==> config.mk <==
export PLATFORM = ihp-sg13g2
export DESIGN_NAME = mem_arbiter_flat
export DESIGN_NICKNAME = d
export VERILOG_FILES = /design/src/rtl/mem_arbiter_if.sv /design/src/rtl/mem_arbiter.sv /design/src/flat_wrapper.sv
export SDC_FILE = /design/constraint.sdc
export NUM_CORES = 1
export LEC_CHECK = 0
export BUFFER_PORTS_ARGS = -buffer_cell sg13g2_buf_4
export CORE_UTILIZATION = 33
export CTS_CLUSTER_DIAMETER = 30
export DETAILED_ROUTE_END_ITERATION = 6
export GPL_TIMING_DRIVEN = 0
export PLACE_DENSITY = 0.95
export SLEW_MARGIN = 20
export SYNTH_ARGS = -nofsm -noshare
export SYNTH_HDL_FRONTEND = slang
export SYNTH_SLANG_ARGS = --single-unit
export TNS_END_PERCENT = 1
==> constraint.sdc <==
create_clock -name CLK -period 1.24 [get_ports CLK]
set_input_delay 0.186 -clock CLK [delete_from_list [all_inputs] [get_ports CLK]]
set_output_delay 0.186 -clock CLK [all_outputs]
set_load 0.005 [all_outputs]
==> src/rtl/mem_arbiter_if.sv <==
// rtl/mem_arbiter_if.sv - icache/dcache/RAM bus bundle for mem_arbiter
interface mem_arbiter_if #(
    parameter int ADDR_W = 32,
    parameter int DATA_W = 32
);
    logic              iREN;
    logic [ADDR_W-1:0] iaddr;
    logic              iwait;
    logic [DATA_W-1:0] iload;
    logic              dREN;
    logic              dWEN;
    logic [ADDR_W-1:0] daddr;
    logic [DATA_W-1:0] dstore;
    logic              dwait;
    logic [DATA_W-1:0] dload;
    logic              ramREN;
    logic              ramWEN;
    logic [ADDR_W-1:0] ramaddr;
    logic [DATA_W-1:0] ramstore;
    logic [DATA_W-1:0] ramload;
    logic [1:0]        ramstate;

    // Arbiter side: consumes cache requests and RAM responses.
    modport slave (
        input  iREN, iaddr, dREN, dWEN, daddr, dstore, ramload, ramstate,
        output iwait, iload, dwait, dload, ramREN, ramWEN, ramaddr, ramstore
    );

    // Environment side: caches and RAM.
    modport master (
        output iREN, iaddr, dREN, dWEN, daddr, dstore, ramload, ramstate,
        input  iwait, iload, dwait, dload, ramREN, ramWEN, ramaddr, ramstore
    );
endinterface

==> src/rtl/mem_arbiter.sv <==
// rtl/mem_arbiter.sv - icache/dcache arbiter onto single-ported RAM with watchdog; ARB_RR_EN selects round-robin
module mem_arbiter #(
    parameter int ADDR_W      = 32,
    parameter int DATA_W      = 32,
    parameter int TIMEOUT_CYC = 255
) (
    input  logic          CLK,
    input  logic          RST,
    mem_arbiter_if.slave  bus,
    output logic          err_tmo
);
    typedef enum logic [1:0] {IDLE, IGNT, DGNT} state_t;
    typedef enum logic {SRV_I, SRV_D} srv_t;

    localparam logic [1:0] RAM_ACCESS = 2'd2;
    localparam logic [7:0] TMO_LAST   = 8'(TIMEOUT_CYC - 1);

    state_t     state_q, state_d;
    srv_t       last_srv_q, last_srv_d;
    logic [7:0] tmo_cnt_q, tmo_cnt_d;
    logic       err_tmo_q, err_tmo_d;

    logic access, i_req, d_req, owner_req;

    assign access  = (bus.ramstate == RAM_ACCESS);
    assign i_req   = bus.iREN;
    assign d_req   = bus.dREN | bus.dWEN;
    assign err_tmo = err_tmo_q;

    // Next grant, service history and watchdog.
    always_comb begin
        state_d    = state_q;
        last_srv_d = last_srv_q;
        tmo_cnt_d  = tmo_cnt_q;
        err_tmo_d  = err_tmo_q;
        owner_req  = (state_q == IGNT) ? i_req : d_req;
        case (state_q)
            IDLE: begin
                tmo_cnt_d = 8'd0;
                if (d_req && i_req) begin
`ifdef ARB_RR_EN
                    state_d = (last_srv_q == SRV_D) ? IGNT : DGNT;
`else
                    state_d = DGNT;
`endif
                end else if (d_req) begin
                    state_d = DGNT;
                end else if (i_req) begin
                    state_d = IGNT;
                end
            end
            IGNT, DGNT: begin
                if (access) begin
                    state_d    = IDLE;
                    tmo_cnt_d  = 8'd0;
                    last_srv_d = (state_q == IGNT) ? SRV_I : SRV_D;
                end else if (tmo_cnt_q == TMO_LAST) begin
                    // Watchdog abort: no ack, just release the RAM.
                    state_d   = IDLE;
                    tmo_cnt_d = 8'd0;
                    err_tmo_d = 1'b1;
                end else if (!owner_req) begin
                    state_d   = IDLE;
                    tmo_cnt_d = 8'd0;
                end else begin
                    tmo_cnt_d = tmo_cnt_q + 8'd1;
                end
            end
            default: state_d = IDLE;
        endcase
    end

    // RAM strobes and cache acks, steered by the current grant.
    always_comb begin
        bus.ramREN   = 1'b0;
        bus.ramWEN   = 1'b0;
        bus.ramaddr  = {ADDR_W{1'b0}};
        bus.ramstore = {DATA_W{1'b0}};
        bus.iwait    = 1'b1;
        bus.iload    = {DATA_W{1'b0}};
        bus.dwait    = 1'b1;
        bus.dload    = {DATA_W{1'b0}};
        case (state_q)
            IGNT: begin
                bus.ramREN  = bus.iREN;
                bus.ramaddr = bus.iaddr;
                bus.iwait   = ~access;
                bus.iload   = access ? bus.ramload : {DATA_W{1'b0}};
            end
            DGNT: begin
                bus.ramWEN   = bus.dWEN;
                bus.ramREN   = bus.dREN & ~bus.dWEN;
                bus.ramaddr  = bus.daddr;
                bus.ramstore = bus.dstore;
                bus.dwait    = ~access;
                bus.dload    = access ? bus.ramload : {DATA_W{1'b0}};
            end
            default: ;
        endcase
    end

    // State registers with synchronous reset.
    always_ff @(posedge CLK) begin
        if (RST) begin
            state_q    <= IDLE;
            last_srv_q <= SRV_I;
            tmo_cnt_q  <= 8'd0;
            err_tmo_q  <= 1'b0;
        end else begin
            state_q    <= state_d;
            last_srv_q <= last_srv_d;
            tmo_cnt_q  <= tmo_cnt_d;
            err_tmo_q  <= err_tmo_d;
        end
    end
endmodule

==> src/flat_wrapper.sv <==
// flat-port wrapper written by rule: the top's interface ports become plain ports
module mem_arbiter_flat 
#(
    parameter int ADDR_W      = 32,
    parameter int DATA_W      = 32,
    parameter int TIMEOUT_CYC = 255
)
  (CLK, RST, err_tmo, bus_iREN, bus_iaddr, bus_dREN, bus_dWEN, bus_daddr, bus_dstore, bus_ramload, bus_ramstate, bus_iwait, bus_iload, bus_dwait, bus_dload, bus_ramREN, bus_ramWEN, bus_ramaddr, bus_ramstore);
  mem_arbiter_if #(.ADDR_W(ADDR_W), .DATA_W(DATA_W)) bus_i ();
  input  logic CLK;
  input  logic RST;
  output logic err_tmo;
  input wire logic [$bits(bus_i.iREN)-1:0] bus_iREN;
  input wire logic [$bits(bus_i.iaddr)-1:0] bus_iaddr;
  input wire logic [$bits(bus_i.dREN)-1:0] bus_dREN;
  input wire logic [$bits(bus_i.dWEN)-1:0] bus_dWEN;
  input wire logic [$bits(bus_i.daddr)-1:0] bus_daddr;
  input wire logic [$bits(bus_i.dstore)-1:0] bus_dstore;
  input wire logic [$bits(bus_i.ramload)-1:0] bus_ramload;
  input wire logic [$bits(bus_i.ramstate)-1:0] bus_ramstate;
  output wire logic [$bits(bus_i.iwait)-1:0] bus_iwait;
  output wire logic [$bits(bus_i.iload)-1:0] bus_iload;
  output wire logic [$bits(bus_i.dwait)-1:0] bus_dwait;
  output wire logic [$bits(bus_i.dload)-1:0] bus_dload;
  output wire logic [$bits(bus_i.ramREN)-1:0] bus_ramREN;
  output wire logic [$bits(bus_i.ramWEN)-1:0] bus_ramWEN;
  output wire logic [$bits(bus_i.ramaddr)-1:0] bus_ramaddr;
  output wire logic [$bits(bus_i.ramstore)-1:0] bus_ramstore;
  assign bus_i.iREN = bus_iREN;
  assign bus_i.iaddr = bus_iaddr;
  assign bus_i.dREN = bus_dREN;
  assign bus_i.dWEN = bus_dWEN;
  assign bus_i.daddr = bus_daddr;
  assign bus_i.dstore = bus_dstore;
  assign bus_i.ramload = bus_ramload;
  assign bus_i.ramstate = bus_ramstate;
  assign bus_iwait = bus_i.iwait;
  assign bus_iload = bus_i.iload;
  assign bus_dwait = bus_i.dwait;
  assign bus_dload = bus_i.dload;
  assign bus_ramREN = bus_i.ramREN;
  assign bus_ramWEN = bus_i.ramWEN;
  assign bus_ramaddr = bus_i.ramaddr;
  assign bus_ramstore = bus_i.ramstore;
  mem_arbiter #(.ADDR_W(ADDR_W), .DATA_W(DATA_W), .TIMEOUT_CYC(TIMEOUT_CYC)) u_core (.CLK(CLK), .RST(RST), .bus(bus_i), .err_tmo(err_tmo));
endmodule
==> impl_metrics.json, run 1 <==
{
  "outcome": "did not finish",
  "lastStage": "global routing (5_1_grt)",
  "stop_error": "[ERROR DPL-0038] Utilization greater than 100%, impossible to legalize",
  "die_y_um": 127,
  "synth_warnings": 1,
  "place.gp.congestion": 0.608,
  "avgSynthCellArea_um2": 11.1,
  "h-tree-depth": 1,
  "synth_seq_cells": 11,
  "synthCells": 252,
  "cts_sinks": 11,
  "io-pin-count": 268,
  "cts_root_buffer": "buf_4",
  "synthFlopType": "dfrbpq_1",
  "place_inst": 547,
  "syn_area_um2": 2790,
  "fp.dieW_um": 127,
  "initial_core_util": 0.351,
  "cts_buffers": 3,
  "cts_buffer_depth": 2,
  "post-dp-hpwl_mm": 16.9,
  "dpl_cell_area_um2": 6870,
  "yosysUniqueCellTypes": 24,
  "worst-ep-kind": "output port",
  "grt_max_degree": 9,
  "io_buffers": 267,
  "worstEndpointGrtRepair": "bus_ramstore[20]",
  "num_rows": 23,
  "synth-seq-area-share": 0.193
}
==> cell usage after synthesis, types with 5 or more instances <==
cell type | number | area [µm²]
and2_1 | 101 | 916
inv_1 | 35 | 191
a22oi_1 | 32 | 347
dfrbpq_1 | 11 | 539
buf_1 | 10 | 72.6
buf_2 | 9 | 81.6
a21oi_2 | 8 | 116
nand4_1 | 7 | 76.2
xor2_1 | 7 | 102
nor2b_1 | 5 | 45.4
==> timing repair <==
action,in CTS
resized for setup,70
hold buffers,0
pin swaps,21
endpoints found under the setup margin,129
cloned,0
setup buffers,13
==> stage by stage <==
stage | TNS (ns) | setup slack, ns | hold slack (ns)
floorplan | 0 | 0.239 | 0.239
global placement | 0 | 0.0427 | 0.278
detailed placement | -9.46 | -0.189 | 0.281
CTS | -2.70 | -0.0645 | 0.157
==> cells by family after synthesis <==
kind of cell    after synthesis  synth area share
buf+inv                      58             0.151
other cells                   1           0.00260
xor+xnor                      9            0.0468
simple gates                129             0.428
compound gates               44             0.179
flops                        11             0.193
==> run 2, diff against run 1 <==
- CORE_UTILIZATION: 33 -> 25
- CTS_CLUSTER_DIAMETER: 30 -> not set
- PLACE_DENSITY: 0.95 -> not set
- PLACE_DENSITY_LB_ADDON: not set -> 0.15
==> impl_metrics.json, run 2 <==
{
  "outcome": "finished with violations",
  "failed_checks": "setup timing",
  "viasPerCell": 5.11,
  "avgSynthCellArea_um2": 11.1,
  "synth-simple-area-share": 0.428,
  "endpoint_kind": "output pin",
  "path_clk_slew_ns": 0.04,
  "max_freq_mhz": 774,
  "initial_core_util": 0.260,
  "wl_metal2_mm": 9.34,
  "route.detailed.drc": 0,
  "place_inst": 547,
  "skew_ns": 0.00269,
  "dieArea_um2": 19800,
  "grt_max_degree": 9,
  "multi_input_area_um2": 1840,
  "synth-seq-area-share": 0.193,
  "min_path_type": "in2reg",
  "yosysMostFrequentCell": "and2_1",
  "taps": 0,
  "maxCapViolCount": 0,
  "syn_area_um2": 2790,
  "cts_buffers": 3,
  "synth_mux_area_frac": 0,
  "grt_pass1_vias": 2703,
  "yosys-top-cells-count": "and2_1, inv_1, a22oi_1",
  "required_ns": 1.05,
  "num_rows": 27,
  "wl_per_cell_um": 31.0,
  "final_nets": 703,
  "slew_viol_final": 0,
  "synthFlopType": "dfrbpq_1",
  "final_common_cell": "buf_4",
  "vias": 2900,
  "antenna_cells": 0,
  "largest_register_ffs": 8,
  "setup_ws_ns": -0.0515,
  "area_growth_pct": 180,
  "route.metal3.wl_mm": 7.49,
  "hold_violations": 0,
  "dpl_cell_area_um2": 6870,
  "synth_area_leaders": "and2_1, dfrbpq_1, a22oi_1",
  "period_share": 1.04,
  "switching_share": 0.226,
  "cellLeakagePower_nw": 295,
  "arrival_ns": 1.11,
  "synth_seq_cells": 11,
  "synth_comb_area_leader": "simple AND/OR/NAND/NOR gates",
  "path_class": "reg2out",
  "layout_common_cells": "buf_4, and2_1, buf_8",
  "worst_pin_slew_ns": 0.179,
  "yosysUniqueCellTypes": 24,
  "synth_xor_area_frac": 0.0468,
  "core_area_um2": 10700,
  "pre_cts_slack_ns": -0.201,
  "grt_util_all_layers": 0.111,
  "io_buffers": 267,
  "h-tree-depth": 1,
  "grt_pass1_wl_mm": 23.6,
  "finalPower_mw": 1.45,
  "fin_area_um2": 7820,
  "p_int_mw": 1.12,
  "synth-compound-area-share": 0.179,
  "power_density_nw_per_um2": 186,
  "switching_power_mw": 0.329,
  "fin_crit_ns": 1.29,
  "synth_warnings": 1,
  "cts_sinks": 11,
  "wl_mm": 17.6,
  "yosysTopAreaCellShare": 0.328,
  "synthCells": 252,
  "ir_worst_vdd_mv": 3.34,
  "first_iter_violations": 152,
  "drive_above_1_share": 0.575,
  "cp-start-kind": "register",
  "die_y_um": 141,
  "p_comb_frac": 0.550,
  "rsz0062_at_grt": "true",
  "seqCellArea_um2": 541,
  "antenna_found_initial": 0,
  "cts_buffer_depth": 2,
  "clkLatencyLatePin_ns": 0.17,
  "ant_nets": 0,
  "largest-register": "u_core.tmo_cnt_q",
  "post-dp-hpwl_mm": 15.3,
  "p_seq_frac": 0.336,
  "worstPathMaxFanout": 8,
  "setup_viol": 73,
  "fin_cells": 567,
  "drv_fanout": 0,
  "grt_overflow": 0,
  "setup_tns_ns": -1.78,
  "synth_top_area_cell": "and2_1",
  "dr.pass1.iters": 4,
  "cts_root_buffer": "buf_4",
  "route.metal4.wl_um": 736,
  "place.gp.congestion": 0.578,
  "clkPwrFrac": 0.113,
  "fp.dieW_um": 141,
  "slew_headroom": 0.929,
  "cts_tree": "done",
  "n_fill_cell": 502,
  "io-pin-count": 268
}
-- run 2: metal layers --
layer	share of wire	global-route usage
Metal2	0.53	0.296
Metal3	0.43	0.166
Metal4	0.042	0
Metal5	0.0019	0
-- run 2: kinds of logic after synthesis --
logic type | count (synthesis)
flops | 11
simple gates | 129
buf+inv | 58
xor+xnor | 9
other cells | 1
compound gates | 44
-- run 2: cell type report --
cell class | count | share of cell area
Clock buffer | 3 | 0.00557
Multi-Input combinational cell | 182 | 0.236
Tie cell | 11 | 0.0102
Sequential cell | 11 | 0.0692
Buffer | 19 | 0.0483
Timing Repair Buffer | 305 | 0.606
Inverter | 35 | 0.0246
Clock inverter | 1 | 0.000696
-- run 2: path summary, 6_finish.rpt --
| kind | from | end | slack [ns] | depth (start not counted) |
|---|---|---|---|---|
| worst max-delay path | u_core.state_q[1] | bus_dload[17] | -0.05 | 7 |
| worst min-delay path | RST | u_core.state_q[1] | 0.15 | 2 |
| worst min register to register | u_core.err_tmo | u_core.err_tmo | 0.31 | 2 |
| worst max register to register | u_core.state_q[1] | u_core.tmo_cnt_q[4] | 0.12 | 8 |
-- run 2: power groups by stage --
stage | clock network [mW] | registers [mW] | logic (mW)
finish | 0.164 | 0.489 | 0.799
global route | 0.188 | 0.488 | 0.846
CTS | 0.172 | 0.488 | 0.722
detailed placement | 0 | 0.494 | 0.669
global placement | 0 | 0.494 | 0.643
floorplan | 0 | 0.494 | 0.176
-- run 2: timing repair --
action                                 4_1_cts  5_1_grt
pin swaps                                    9       42
hold buffers                                 0        0
endpoints found under the hold margin        0        0
setup endpoints to repair                  129      132
setup buffers                               10       10
resized for setup                           59       42
-- run 2: stage by stage --
step | util | hold slack, ns
after CTS | 0.686 | 0.146
after detailed placement | 0.641 | 0.302
final | 0.729 | 0.150
after floorplan | - | 0.239
after global routing | 0.729 | 0.147
after global placement | 0.628 | 0.279
-- run 2: worst max-delay path, stage by stage, from the launching register on --
cell	delay, ns
dfrbpq_1	0.19
buf_8	0.08
nor2b_2	0.11
and2_2	0.18
buf_8	0.11
buf_16	0.07
and2_1	0.10
buf_4	0.10
Power figures use the tool's default switching activity.
==> run 3, diff against run 2 <==
- CAP_MARGIN: not set -> 10
- clock period: 1.24 -> 1.2 ns (I/O delays scaled with it)
==> impl_metrics.json, run 3 (synthesis results as in run 2) <==
{
  "io_buffers": 267,
  "ir_worst_vdd_mv": 3.15,
  "ant_nets": 0,
  "seqCellArea_um2": 541,
  "worstPathMaxFanout": 8,
  "antenna_found_initial": 0,
  "failed_checks": "setup timing",
  "fin_area_um2": 7930,
  "maxCapViolCount": 0,
  "setup_ws_ns": -0.0985,
  "cellLeakagePower_nw": 292,
  "largest_register_ffs": 8,
  "vias": 2878,
  "holdPathStages": 2,
  "period_share": 1.08,
  "fin_cells": 571,
  "area_growth_pct": 184,
  "grt_pass1_wl_mm": 23.8,
  "layout_common_cells": "buf_4, and2_1, buf_8",
  "endpoint_kind": "output pin",
  "dpl_cell_area_um2": 6870,
  "skew_ns": 0.00401,
  "gr-usage-metal3": 0.167,
  "wl_mm": 17.9,
  "h-tree-depth": 1,
  "grt_pass1_vias": 2727,
  "path_class": "reg2out",
  "grt_overflow": 0,
  "clkLatencyLatePin_ns": 0.17,
  "final_common_cell": "buf_4",
  "cp-start-kind": "register",
  "reg2regPathDepth": 7,
  "die_y_um": 141,
  "busiest_layer": "Metal2",
  "power_density_nw_per_um2": 194,
  "dieArea_um2": 19800,
  "largest-register": "u_core.tmo_cnt_q",
  "wl_per_cell_um": 31.4,
  "outcome": "finished with violations",
  "place.gp.congestion": 0.578,
  "cts_buffers": 3,
  "fp.dieW_um": 141,
  "antenna_cells": 0,
  "initial_core_util": 0.260,
  "drive_above_1_share": 0.576,
  "final_nets": 707,
  "cts_root_buffer": "buf_4",
  "io-pin-count": 268,
  "slew_viol_final": 0,
  "taps": 0,
  "multi_input_area_um2": 1850,
  "grt_max_degree": 9,
  "worst_pin_slew_ns": 0.180,
  "max_freq_mhz": 770,
  "setup_viol": 112,
  "slew_headroom": 0.928,
  "first_iter_violations": 163,
  "route.detailed.drc": 0,
  "drv_fanout": 0,
  "n_fill_cell": 488,
  "grt_util_all_layers": 0.113,
  "required_ns": 1.02,
  "cts_sinks": 11,
  "rsz0062_at_grt": "true",
  "hold_violations": 0,
  "cts_buffer_depth": 2,
  "place_inst": 547,
  "use_metal4": 0,
  "core_area_um2": 10700,
  "cts_hold_buf": 0,
  "min_path_type": "in2reg",
  "grtUsagemetal2": 0.300,
  "num_rows": 27,
  "cts_tree": "done",
  "viasPerCell": 5.04,
  "fin_crit_ns": 1.30,
  "dr.pass1.iters": 4,
  "post-dp-hpwl_mm": 15.3,
  "path_clk_slew_ns": 0.04,
  "arrival_ns": 1.12
}
run 3: changes by cell type in the layout (fill, tap and decap cells not counted), sizes merged:
cell,delta
buf,+4
run 3: report_power, final:
group          switching, mW  internal, mW
clock                 0.0775        0.0943
sequential           0.00192         0.503
combinational          0.273         0.589
total                  0.352          1.19
run 3: area by class of cell:
cell class                 instances  area share
clock buffer                       3     0.00549
buffer                            20      0.0487
multi-input combinational        182       0.233
inverter                          35      0.0245
sequential                        11      0.0682
clock inverter                     1    0.000686
timing repair buffer             308       0.610
tie                               11      0.0101
run 3: per-layer routing:
metal	wire [µm]	share of wire
Metal4	692	0.039
Metal3	7510	0.42
Metal2	9740	0.54
Metal5	0	0
run 3: per-stage QoR:
stage / worst slack [ns] / power [mW] / setup TNS, ns / hold WS, ns / utilization
CTS: -0.155 / 1.46 / -10.09 / 0.140 / 0.694
global route: -0.144 / 1.61 / -12.92 / 0.141 / 0.739
floorplan: 0.205 / 0.692 / 0 / 0.233 / -
global placement: -0.00445 / 1.17 / -0.00640 / 0.279 / 0.628
detailed placement: -0.235 / 1.20 / -11.62 / 0.302 / 0.641
finish: -0.0985 / 1.54 / -6.17 / 0.141 / 0.739
run 3: worst max-delay path: stages, from the launching register on:
cell and delay (ns):
dfrbpq_1 0.19, buf_8 0.08, nor2b_2 0.11, and2_2 0.18
buf_8 0.11, buf_16 0.07, and2_1 0.10, buf_4 0.10
run 3: repair_timing:
item	CTS	global route
pin swaps	14	44
cloned	0	0
setup buffers	10	13
endpoints found under the setup margin	129	136
gates resized for setup	66	44
run 3: final timing paths:
| check | from | endpoint | slack (ns) |
|---|---|---|---|
| min reg2reg | u_core.err_tmo | u_core.err_tmo | 0.32 |
| max | u_core.state_q[1] | bus_dload[17] | -0.1 |
| min | RST | u_core.state_q[1] | 0.14 |
| max reg2reg | u_core.state_q[1] | u_core.tmo_cnt_q[6] | 0.08 |
==> run 4, diff against run 3 <==
--- a/config.mk
+++ b/config.mk
@@ -13,2 +13,3 @@
 export PLACE_DENSITY_LB_ADDON = 0.15
+export SKIP_LAST_GASP = 1
 export SLEW_MARGIN = 20
--- a/constraint.sdc
+++ b/constraint.sdc
@@ -3,2 +3,2 @@
 set_output_delay 0.18 -clock CLK [all_outputs]
-set_load 0.005 [all_outputs]
+set_load 0.02 [all_outputs]
==> impl_metrics.json, run 4 (synthesis results as in run 2) <==
{
  "outcome": "finished with violations",
  "failed_checks": "setup timing",
  "antenna_cells": 0,
  "layout_common_cells": "buf_4, and2_1, buf_8",
  "taps": 0,
  "dieArea_um2": 19800,
  "largest-register": "u_core.tmo_cnt_q",
  "endpoint_kind": "output pin",
  "ant_nets": 0,
  "p_seq_frac": 0.319,
  "vias": 2885,
  "switching_power_mw": 0.432,
  "grt_pass1_vias": 2727,
  "cts_root_buffer": "buf_4",
  "wl_per_cell_um": 30.7,
  "min_path_type": "in2reg",
  "cp_cell_sequence": "buf_8 > nor2b_2 > buf_8 > and2_2 > buf_1 > buf_1 > and2_1 > buf_8",
  "largest_register_ffs": 8,
  "n_fill_cell": 514,
  "clkLatencyLatePin_ns": 0.17,
  "num_rows": 27,
  "power_density_nw_per_um2": 205,
  "required_ns": 1.02,
  "final_common_cell": "buf_4",
  "multi_input_area_um2": 1840,
  "finalPower_mw": 1.58,
  "cp_top_family": "buffers and inverters",
  "setup_tns_ns": -8.18,
  "fin_util": 0.719,
  "initial_core_util": 0.260,
  "drive_above_1_share": 0.558,
  "path_clk_slew_ns": 0.04,
  "ir_worst_vdd_mv": 3.20,
  "area_growth_pct": 176,
  "arrival_ns": 1.15,
  "wl_mm": 17.4,
  "slew_headroom": 0.867,
  "viasPerCell": 5.08,
  "skew_ns": 0.00394,
  "grt_max_degree": 9,
  "grt_pass1_wl_mm": 23.5,
  "io-pin-count": 268,
  "setup_ws_ns": -0.127,
  "post-dp-hpwl_mm": 15.3,
  "slew_viol_final": 0,
  "path_class": "reg2out",
  "cts_buffers": 3,
  "worstPathMaxFanout": 6,
  "cellLeakagePower_nw": 297,
  "seqCellArea_um2": 541,
  "drv_fanout": 0,
  "fin_crit_ns": 1.33,
  "fp.dieW_um": 141,
  "crit_path_frequent_cell": "buf_8",
  "p_int_mw": 1.15,
  "critical-path-slowest-cell": "dfrbpq_1",
  "first_iter_violations": 140,
  "p_comb_frac": 0.573,
  "cts_sinks": 11,
  "h-tree-depth": 1,
  "rsz0062_at_grt": "true",
  "place.gp.congestion": 0.578,
  "cp-start-kind": "register",
  "grt_util_all_layers": 0.111,
  "dpl_cell_area_um2": 6870,
  "final_nets": 704,
  "die_y_um": 141,
  "grt_overflow": 0,
  "hold_violations": 0,
  "switching_share": 0.273,
  "dr.pass1.iters": 4,
  "max_freq_mhz": 754,
  "route.detailed.drc": 0,
  "clkPwrFrac": 0.108,
  "setup_viol": 131,
  "worst_pin_slew_ns": 0.332,
  "antenna_found_initial": 0,
  "fin_area_um2": 7710,
  "maxCapViolCount": 0,
  "cpPeakStageDelay_ns": 0.19,
  "cp.buffers_inverters": 5,
  "core_area_um2": 10700,
  "period_share": 1.11,
  "io_buffers": 267,
  "cts_tree": "done",
  "cts_buffer_depth": 2
}
-- run 4: cell types whose count changed in the layout (fill, tap and decap cells not counted), sizes merged --
| cell | previous run | this run |
|---|---|---|
| buf | 331 | 328 |
-- run 4: power groups by stage --
stage | registers [mW] | clock network, mW | logic [mW]
2_1_floorplan | 0.510 | 0 | 0.277
3_3_place_gp | 0.510 | 0 | 0.760
3_5_place_dp | 0.511 | 0 | 0.787
4_1_cts | 0.504 | 0.178 | 0.833
5_1_grt | 0.504 | 0.194 | 0.959
6_report | 0.505 | 0.172 | 0.907
-- run 4: layout make-up --
class | instances | share of cell area
Clock inverter | 1 | 0.000706
Timing Repair Buffer | 305 | 0.602
Buffer | 20 | 0.0482
Clock buffer | 3 | 0.00564
Tie cell | 11 | 0.0103
Inverter | 35 | 0.0247
Sequential cell | 11 | 0.0701
Multi-Input combinational cell | 182 | 0.238
-- run 4: per-layer routing --
| metal | wire (µm) | share of wire | GRT usage | vias to the layer above |
|---|---|---|---|---|
| Metal1 | - | - | - | 1437 |
| Metal2 | 9300 | 0.53 | 0.294 | 1355 |
| Metal3 | 7290 | 0.42 | 0.166 | 93 |
| Metal4 | 846 | 0.049 | 0 | 0 |
| Metal5 | 0 | 0 | 0 | - |
-- run 4: through the flow --
step	setup slack (ns)	std cells	hold WS (ns)
floorplan	0.159	262	0.233
global placement	-0.0180	529	0.279
detailed placement	-0.248	547	0.302
CTS	-0.163	559	0.140
global route	-0.172	568	0.141
finish	-0.127	568	0.141
-- run 4: worst paths after layout --
path	startpoint	to	slack [ns]	cells past startpoint
worst min-delay path	RST	u_core.state_q[1]	0.14	2
worst max register to register	u_core.state_q[1]	u_core.tmo_cnt_q[4]	-0.03	6
worst max-delay path	u_core.state_q[1]	bus_iload[1]	-0.13	8
worst min register to register	u_core.err_tmo	u_core.err_tmo	0.32	2
-- run 4: what timing repair did --
item,CTS,global route
setup endpoints to repair,129,137
setup buffers,10,10
pin swaps,7,13
hold buffers,0,0
gates resized for setup,49,39
-- run 4: worst register-to-register path: stages, from the launching register on --
cell      delay (ns)
dfrbpq_1        0.19
buf_8           0.08
buf_1           0.11
nand2_1         0.09
buf_1           0.16
nand2b_1        0.34
a21oi_2         0.13
